==> config.mk <==
export PLATFORM = asap7
export DESIGN_NAME = alu_ctrl_seq
export DESIGN_NICKNAME = d
export VERILOG_FILES = /design/src/rtl/alu_ctrl_seq.sv
export SDC_FILE = /design/constraint.sdc
export NUM_CORES = 1
export LEC_CHECK = 0
export BUFFER_PORTS_ARGS = -buffer_cell BUFx2_ASAP7_75t_R
export CAP_MARGIN = 0
export CORE_MARGIN = 1
export CORE_UTILIZATION = 62
export CORNER = TC
export CTS_CLUSTER_SIZE = 20
export DETAILED_ROUTE_END_ITERATION = 12
export PLACE_DENSITY = 0.83
export SLEW_MARGIN = 20
export SYNTH_ARGS = -nofsm -noshare
export SYNTH_HDL_FRONTEND = slang
export SYNTH_SLANG_ARGS = --single-unit
==> constraint.sdc <==
# times in ps, capacitances in fF
create_clock -name clk -period 915 [get_ports clk]
set_input_delay 91.5 -clock clk [delete_from_list [all_inputs] [get_ports clk]]
set_output_delay 91.5 -clock clk [all_outputs]
set_load 5 [all_outputs]
==> src/rtl/alu_ctrl_seq.sv <==
// ALU function-select decoder with an attached shift-add unsigned multiplier (multu).
// The pipeline is stalled while a multiply runs; the product lands in HI/LO.
module alu_ctrl_seq #(
   parameter int DATA_W = 32
) (
   input  logic              clk,
   input  logic              rst_n,
   input  logic              valid_i,
   input  logic              flush,
   input  logic [1:0]        ALU_op,
   input  logic [5:0]        Funct_ctrl,
   input  logic [DATA_W-1:0] src_a,
   input  logic [DATA_W-1:0] src_b,
   output logic [2:0]        Funct,
   output logic              illegal,
   output logic              stall,
   output logic              mul_done,
   output logic [DATA_W-1:0] mul_hi,
   output logic [DATA_W-1:0] mul_lo
);

   localparam int CNT_W = (DATA_W > 1) ? $clog2(DATA_W) : 1;

   typedef enum logic [1:0] {IDLE, MUL, DONE} state_t;

   state_t                state_reg;
   logic [2*DATA_W-1:0]   mcand_reg;
   logic [2*DATA_W-1:0]   prod_reg;
   logic [2*DATA_W-1:0]   prod_next;
   logic [DATA_W-1:0]     mplier_reg;
   logic [CNT_W-1:0]      cnt_reg;

   logic                  is_multu;
   logic [2:0]            dec_funct;
   logic                  dec_illegal;
   logic                  accept;
   logic                  last_iter;

   always_comb begin
      dec_funct   = 3'd7;
      dec_illegal = 1'b0;
      is_multu    = 1'b0;
      case (ALU_op)
         2'b00: dec_funct = 3'd1;
         2'b01: dec_funct = 3'd0;
         2'b11: dec_funct = 3'd3;
         default: begin
            case (Funct_ctrl)
               6'b100001: dec_funct = 3'd0;
               6'b100011: dec_funct = 3'd1;
               6'b000000: dec_funct = 3'd2;
               6'b100101: dec_funct = 3'd3;
               6'b000010: dec_funct = 3'd4;
               6'b101010: dec_funct = 3'd5;
               6'b100100: dec_funct = 3'd6;
               6'b011001: is_multu  = 1'b1;
               default:   dec_illegal = 1'b1;
            endcase
         end
      endcase
   end

   // While a multiply is in flight the ALU is idle, so report "none".
   assign Funct   = (state_reg == IDLE) ? dec_funct : 3'd7;
   assign illegal = (state_reg == IDLE) ? dec_illegal : 1'b0;

   assign accept    = (state_reg == IDLE) && valid_i && is_multu && !flush;
   assign stall     = accept || (state_reg == MUL);
   assign last_iter = (cnt_reg == CNT_W'(DATA_W - 1));
   assign prod_next = prod_reg + (mplier_reg[0] ? mcand_reg : '0);

   always_ff @(posedge clk or negedge rst_n) begin
      if (!rst_n) begin
         state_reg  <= IDLE;
         mcand_reg  <= '0;
         prod_reg   <= '0;
         mplier_reg <= '0;
         cnt_reg    <= '0;
         mul_done   <= 1'b0;
         mul_hi     <= '0;
         mul_lo     <= '0;
      end else begin
         mul_done <= 1'b0;
         case (state_reg)
            IDLE: begin
               if (accept) begin
                  mcand_reg  <= {{DATA_W{1'b0}}, src_a};
                  mplier_reg <= src_b;
                  prod_reg   <= '0;
                  cnt_reg    <= '0;
                  state_reg  <= MUL;
               end
            end
            MUL: begin
               // Flush wins over completion: HI/LO stay untouched.
               if (flush) begin
                  state_reg <= IDLE;
               end else begin
                  prod_reg   <= prod_next;
                  mcand_reg  <= mcand_reg << 1;
                  mplier_reg <= mplier_reg >> 1;
                  cnt_reg    <= cnt_reg + CNT_W'(1);
                  if (last_iter) begin
                     {mul_hi, mul_lo} <= prod_next;
                     mul_done         <= 1'b1;
                     state_reg        <= DONE;
                  end
               end
            end
            default: state_reg <= IDLE;
         endcase
      end
   end

endmodule

==> metrics.txt, run 1 <==
status complete, no violations; largest cells by area after synthesis DFFASRHQNx1 29%, XNOR2x2 8.2%, OR2x2 5.1%; Synth area leader DFFASRHQNx1; P_leak 281 nW; DP HPWL 4810 µm; Routed M4 length 834 µm; WL final 6700 µm; Worst-path clk slew 16 ps; cts hold-fix bufs 0; Synth Instances ~2400; synth unique cells between 40 and 50; CTS tree built; post-synth top area share 29.4%; Fmax achieved 1.67 GHz; CP Capture Type register; worst-path fanout max 116; Num CTS Buffers 16; Final setup viols 0; worst hold path class primary input to async pin; num ports 146; vias per inst between 8 and 9; vias after detailed routing around 23000; global route overflow 0; Seq/Total Area, Yosys 29.4%; #FFs+latches synth 232; Clk Latency, worst-skew pair 88 ps; Die Area 574 µm²; startpoint types register; reg2reg setup slack 316 ps; critical setup path kind register to register; Routed M2 length between 2000 and 2500 µm; M3 Wirelength 3530 µm; share of cells above drive strength 1 36.2%; VDD IR max 2.18 mV; Tmin final 599 ps; antenna-violating nets left 0; largest net degree at the start of global routing 184; Worst EP required a little under 1000 ps; first-pass GRT wire length between 10000 and 15000 µm; Layout fillers 2436; post-route clock period utilization 65.5%; die height 24.0 µm; WL/cell between 2 and 2.5 µm; Initial Util 62.4%; Clock Path Buffers 3; post-CTS setup buffers 0; Post-Route Setup TNS 0 ps; Post-Layout Cell Count 2729; Max Slew Vio Count 0; row count 81; Clk Tree Root Cell BUFx8; gp weighted congestion 0.630; commonest cells after routing, fill and taps aside 232 x DFFASRHQNx1, 232 x TIEHIx1, 224 x INVx1; Worst Max-Slew Pin Slew 289 ps; # resized after CTS 0; placed cells 2704; Syn Std Cell Area around 300 µm²; Slew HR 9.66%; Max-Cap Viols 0; Fin. Hold Viols 0; DR pass1 iterations 4; GRT Total Usage 13.5%; Clock Sink Count 232; area grow syn2layout 5.64%; Port Buffer Count 145; Antenna Cells 0; die outline width 24.0 µm; synth warn 1; most used flip-flop cell after synthesis DFFASRHQNx1; Critical Path AT about 660 ps; Post-synth ARST share 100%; Core ar. around 480 µm²; Residual DRC 0; skew final 10.5 ps; Fin Hold WS between 7 and 8 ps; unrepaired setup endpoints after global routing no; PD cells 2300 nW/µm²; Final Net Count 2640; H-tree Lvls 1; initial DRC count 752; Mean Syn Cell Area 0.126 µm²; vias in the first global route 20200
## through the flow
step	area, µm²	util, %	worst slack [ps]	power [mW]
after floorplan	309	-	240	0.456
after global placement	309	64.4	375	0.482
after detailed placement	309	64.4	369	0.485
after CTS	315	65.6	366	0.723
after global routing	316	65.9	321	0.745
final	316	65.9	316	0.726
## worst paths after layout
kind,start,to,cells past startpoint
min in group clk,src_a[0],mcand_reg[0]$_DFFE_PN0P_,2
hold reg to reg,mplier_reg[11]$_DFFE_PN0P_,mplier_reg[11]$_DFFE_PN0P_,1
hold / removal,rst_n,mul_hi[8]$_DFFE_PN0P_,1
max in group asynchronous,rst_n,prod_reg[11]$_DFFE_PN0P_,3
setup / recovery,mplier_reg[0]$_DFFE_PN0P_,mul_hi[19]$_DFFE_PN0P_,10
setup reg to reg,mplier_reg[0]$_DFFE_PN0P_,mul_hi[19]$_DFFE_PN0P_,10
## logic make-up after synthesis
kind of cell	synth area share, %
and+or+nand+nor	24.5
AOI/OAI and AO/OA	25.3
buffers and inverters	9.23
DFF	29.4
xor gates and xnor gates	9.59
adders and majority gates	1.95
other	0.0146
## cell type report
class | instances | area, µm² | share of cell area, %
Multi-Input combinational cell | 1690 | 184 | 58.1
Timing Repair Buffer | 166 | 13.9 | 4.41
Tap cell | 162 | 4.72 | 1.49
Clock buffer | 20 | 5.57 | 1.76
Sequential cell | 232 | 87.9 | 27.8
Inverter | 225 | 9.87 | 3.12
Tie cell | 232 | 10.1 | 3.21
Clock inverter | 2 | 0.292 | 0.0923
## cell usage after synthesis (all sizes together) (54+ instances only)
| cell | count |
|---|---|
| BUF | 226 |
| INV | 225 |
| OR2 | 176 |
| XNOR2 | 172 |
| OAI21 | 54 |
| OR5 | 55 |
| AND2 | 61 |
| AO21 | 150 |
| OR3 | 152 |
| OR4 | 88 |
| OA211 | 124 |
| DFFASRHQN | 232 |
| OA21 | 141 |
| AND3 | 87 |
| NAND2 | 98 |
| NOR2 | 61 |
| AOI21 | 130 |
## layer usage
layer	GRT usage [%]	share of wire [%]
M2	30.8	32
M3	29.4	53
M4	2.59	12
M5	2.71	3.1
M6	0	0
M7	0	0
## report_power, final
part	internal [mW]	switching, mW	leakage (nW)	total, mW
logic	0.111	0.111	231	0.222
clock network	0.130	0.112	9.07	0.242
registers	0.234	0.0275	40.1	0.262
total	0.476	0.250	281	0.726
## critical path: stages (launching register included)
cell and delay [ps]:
DFFASRHQNx1 83, BUFx6f 55, OR5x1 78, AND3x1 35, OR4x1 47, OR5x1 47
OA211x2 45, OA211x2 39, XNOR2x1 24, XNOR2x1 26, AO21x1 22
Note: power is estimated with default switching activity, not from simulation.
==> inputs of run 2 (changes only) <==
CORE_UTILIZATION = 56   (was 62)
PLACE_DENSITY = 0.79   (was 0.83)
clock period = 499 ps   (was 915 ps; I/O delays follow)
==> metrics.txt, run 2 (same netlist as run 1, synthesis figures left out) <==
Worst EP required roughly 560 ps; die outline width about 25 µm; DR pass1 iterations 4; M3 Wirelength 3640 µm; worst reg-to-reg path cell count 14; Residual DRC 0; Num CTS Buffers 16; Routed M2 length 2300 µm; post-route clock period utilization 99.3%; Worst Max-Slew Pin Slew roughly 210 ps; GRT Total Usage between 10% and 20%; worst-path fanout max 7; row count 85; unrepaired setup endpoints after global routing yes; die height 25.1 µm; VDD IR max roughly 2.3 mV; area grow syn2layout 10.0%; vias after detailed routing 23600; Critical Path AT 561 ps; startpoint types register; gp weighted congestion 0.610; WL/cell 2.45 µm; share of cells above drive strength 1 39.7%; global route overflow 0; largest net degree at the start of global routing 127; Antenna Cells 0; Port Buffer Count between 100 and 150; P_leak 304 nW; worst hold path class primary input to register; Max-Cap Viols 0; num ports 146; Slew HR 33.4%; Clk Latency, worst-skew pair between 90 and 100 ps; FF-to-FF Start mplier_reg[0]$_DFFE_PN0P_; skew final 9.75 ps; vias per inst 8.19; antenna-violating nets left 0; Core ar. 529 µm²; commonest cells after routing, fill and taps aside 232 x DFFASRHQNx1, 232 x TIEHIx1, 224 x INVx1; DP HPWL 5070 µm; Max Slew Vio Count 0; Fin Hold WS 3.45 ps; Final Net Count ~2800; first-pass GRT wire length 10800 µm; Fmax achieved 2.02 GHz; CTS tree built; Die Area 631 µm²; WL final 7070 µm; Hold Startpoint src_a[31]; H-tree Lvls 1; critical setup path kind register to register; Hold Crit Depth 4; Clock Sink Count 232; vias in the first global route about 21000; Layout fillers around 2700; CP Capture Type register; Final setup viols 0; initial DRC count around 720; Clk Tree Root Cell BUFx8; Fin. Hold Viols 0; Tmin final ~500 ps; Clock Path Buffers 3; status complete, no violations; PD cells 4090 nW/µm²; Routed M4 length 888 µm; Worst-path clk slew 18 ps; Crit. Startpoint mplier_reg[0]$_DFFE_PN0P_; Initial Util 56.5%; Core Util, Final 62.2%
==> run 2: power breakdown <==
part           internal [mW]  total (mW)  switching (mW)
combinational          0.222       0.444           0.222
clock                  0.221       0.433           0.212
sequential             0.430       0.471          0.0412
total                  0.873        1.35           0.474
==> run 2: metal layers <==
| metal | share of wire [%] | track usage [%] |
|---|---|---|
| M2 | 33 | 29.3 |
| M3 | 51 | 27.6 |
| M4 | 13 | 2.90 |
| M5 | 3.4 | 2.90 |
| M6 | 0.014 | 0 |
| M7 | 0 | 0 |
==> run 2: stage by stage <==
step	power, mW	setup slack (ps)	instances	TNS, ps	instance area [µm²]
detailed placement	0.908	-6.44	2798	-12.8	317
global placement	0.903	-0.199	2798	-0.199	317
CTS	1.34	-2.32	2863	-2.93	327
global route	1.39	-7.87	2880	-36.8	329
floorplan	0.841	-96.3	2605	-3348	310
finish	1.35	3.68	2880	0	329
==> run 2: worst max-delay path, cell delays in order (launching register included) <==
cell and delay [ps]:
DFFASRHQNx1 61, BUFx6f 25, OR3x1 36, FAx1 32, INVx1 26, AO21x1 26, AO221x1 33, AO32x1 38
AO221x1 34, AND2x2 27, OA21x2 36, OAI21x1 42, BUFx3 30, AOI21x1 11, NAND2x1 12
==> run 2: final cells by class <==
class	count	area, µm²	share of cell area (%)
multi-input combinational	1690	184	55.8
timing repair buffer	306	26.6	8.07
inverter	225	9.87	3.00
sequential	232	87.9	26.7
tap	170	4.96	1.51
clock buffer	21	5.16	1.57
clock inverter	4	0.904	0.275
tie	232	10.1	3.08
==> run 2: path summary, 6_finish.rpt <==
| kind | slack [ps] | endpoint |
|---|---|---|
| max | 4 | prod_reg[56]$_DFFE_PN0P_ |
| min | 3 | mcand_reg[31]$_DFFE_PN0P_ |
| max reg2reg | 4 | prod_reg[56]$_DFFE_PN0P_ |
| min reg2reg | 57 | mplier_reg[12]$_DFFE_PN0P_ |
| max in group asynchronous | 401 | prod_reg[17]$_DFFE_PN0P_ |
| min in group asynchronous | 4 | mul_hi[29]$_DFFE_PN0P_ |
==> run 2: repair_timing <==
action / 4_1_cts / 5_1_grt
setup endpoints to repair: 18 / 41
hold endpoints to repair: 74 / 2
setup buffers: 2 / 11
pin swaps: 2 / 14
hold buffers: 37 / 2
gates cloned: 1 / 3
resized for setup: 9 / 11
==> inputs of run 3 (changes only) <==
BUFFER_PORTS_ARGS = -buffer_cell BUFx4_ASAP7_75t_R   (was -buffer_cell BUFx2_ASAP7_75t_R)
==> metrics.txt, run 3 (same netlist as run 1, synthesis figures left out) <==
DP HPWL between 5000 and 6000 µm; CP Capture Type register; M3 GRT Util 27.7%; VDD IR max 2.55 mV; gp weighted congestion 0.610; setup slack at placement 0.914 ps; H-tree Lvls 1; Layout fillers around 2700; antenna-violating nets left 0; Worst-path clk slew 17 ps; Slew HR 10.3%; Core ar. 529 µm²; Clk Latency, worst-skew pair between 80 and 90 ps; Antenna Cells 0; Critical Path AT 553 ps; Most Crowded Layer GR M2; worst-path fanout max 16; multi-input logic area around 180 µm²; global route overflow 0; Clock Path Buffers 3; Max-Cap Viols 0; GR Util M4 1.89%; final worst slack 1.48 ps; vias per inst 8.30; Num CTS Buffers 16; Worst EP required 554 ps; skew final 8.55 ps; Max Slew Vio Count 0; Clock Sink Count ~230; Fmax achieved about 2.0 GHz; Cell Int Power 0.909 mW; P_leak between 300 and 400 nW; Seq pwr share 34.2%; Switch Pwr 0.468 mW; die outline width 25.1 µm; Core Util, Final 62.7%; Post-Route Setup TNS 0 ps; share of cells above drive strength 1 between 30% and 40%; Final Net Count 2746; switching part of the total power 34.0%; status complete, no violations; Residual DRC 0; critical setup path kind register to register; Area after DPL about 320 µm²; Reg area 87.9 µm²; GRT Total Usage 12.7%; Fin. Hold Viols 0; Worst Max-Slew Pin Slew 287 ps; WL final 7030 µm; worst reg-to-reg path cell count 13; largest net degree at the start of global routing around 130; CTS tree built; grt M2 use 29.7%; vias after detailed routing 23600; Finished Cell Area between 300 and 400 µm²; Comb pwr share roughly a third; first-pass GRT wire length 10700 µm; Clk pwr share about 33%; area grow syn2layout 11.0%; die height roughly 25 µm; num ports 146; Tmin final 498 ps; Final setup viols 0; WL/cell 2.47 µm; Hold Crit Depth 3; vias in the first global route 20700; row count 85; initial DRC count 589; Port Buffer Count roughly 150; startpoint types register; unrepaired setup endpoints after global routing yes; Initial Util between 50 and 60%; commonest cells after routing, fill and taps aside 232 x DFFASRHQNx1, 232 x TIEHIx1, 224 x INVx1; DR pass1 iterations 4; Die Area 631 µm²; Clk Tree Root Cell BUFx8; PD cells 4150 nW/µm²; worst hold path class primary input to register; post-route clock period utilization 99.7%; Fin Hold WS 8.59 ps
[run 3: cell types whose count changed in the layout (fill, tap and decap cells not counted), moves of 2 or more]
cell / delta
AND3x2: -2
AND3x4: +3
BUFx10: +5
BUFx12f: +3
BUFx2: -180
BUFx3: -3
BUFx4: +146
BUFx6f: -4
[run 3: final timing paths]
path | startpoint | endpoint | slack (ps)
max | mplier_reg[0]$_DFFE_PN0P_ | prod_reg[60]$_DFFE_PN0P_ | 1
min | src_a[0] | mcand_reg[0]$_DFFE_PN0P_ | 9
max reg2reg | mplier_reg[0]$_DFFE_PN0P_ | prod_reg[60]$_DFFE_PN0P_ | 1
min reg2reg | mplier_reg[6]$_DFFE_PN0P_ | mplier_reg[6]$_DFFE_PN0P_ | 57
max in group asynchronous | rst_n | prod_reg[4]$_DFFE_PN0P_ | 386
min in group asynchronous | rst_n | mcand_reg[63]$_DFFE_PN0P_ | 9
[run 3: power groups by stage]
stage	combinational [mW]	sequential, mW	clock, mW
finish	0.450	0.472	0.456
global route	0.467	0.473	0.473
CTS	0.437	0.471	0.458
detailed placement	0.435	0.480	0
global placement	0.432	0.479	0
floorplan	0.390	0.451	0
[run 3: critical path: stages (launching register included)]
cell and delay [ps]:
DFFASRHQNx1 61, BUFx6f 25, BUFx10 27, BUFx4f 31, OR2x2 36, OA33x2 49, AND2x2 26, OA211x2 36
AO221x1 40, OA21x2 33, OA21x2 25, OA21x2 21, XNOR2x1 28, OAI22x1 16
[run 3: per-stage QoR]
| stage | std cells | power [mW] |
|---|---|---|
| global route | 2847 | 1.41 |
| global placement | 2794 | 0.911 |
| CTS | 2826 | 1.37 |
| floorplan | 2605 | 0.841 |
| finish | 2847 | 1.38 |
| detailed placement | 2794 | 0.915 |
[run 3: final cells by class]
class	count	share of cell area (%)
inverters	225	2.97
repair buffers	272	8.70
flip-flops and latches	232	26.5
clock inverters	3	0.0790
clock buffers	23	1.79
multi-input cells	1690	55.4
tie cells	232	3.06
well taps	170	1.49
[run 3: layer usage]
| metal | routed length (µm) | up-vias |
|---|---|---|
| M1 | - | 8559 |
| M2 | 2380 | 13200 |
| M3 | 3660 | 1639 |
| M4 | 794 | 163 |
| M5 | 177 | 8 |
| M6 | 12 | 2 |
| M7 | 0 | - |
[run 3: what timing repair did]
| action | CTS | global route |
|---|---|---|
| cloned | 0 | 7 |
| pin swaps | 0 | 24 |
| hold endpoints to repair | 40 | 0 |
| setup buffers | 1 | 12 |
| hold buffers | 5 | 0 |
| endpoints found under the setup margin | 3 | 49 |
| gates resized for setup | 0 | 25 |
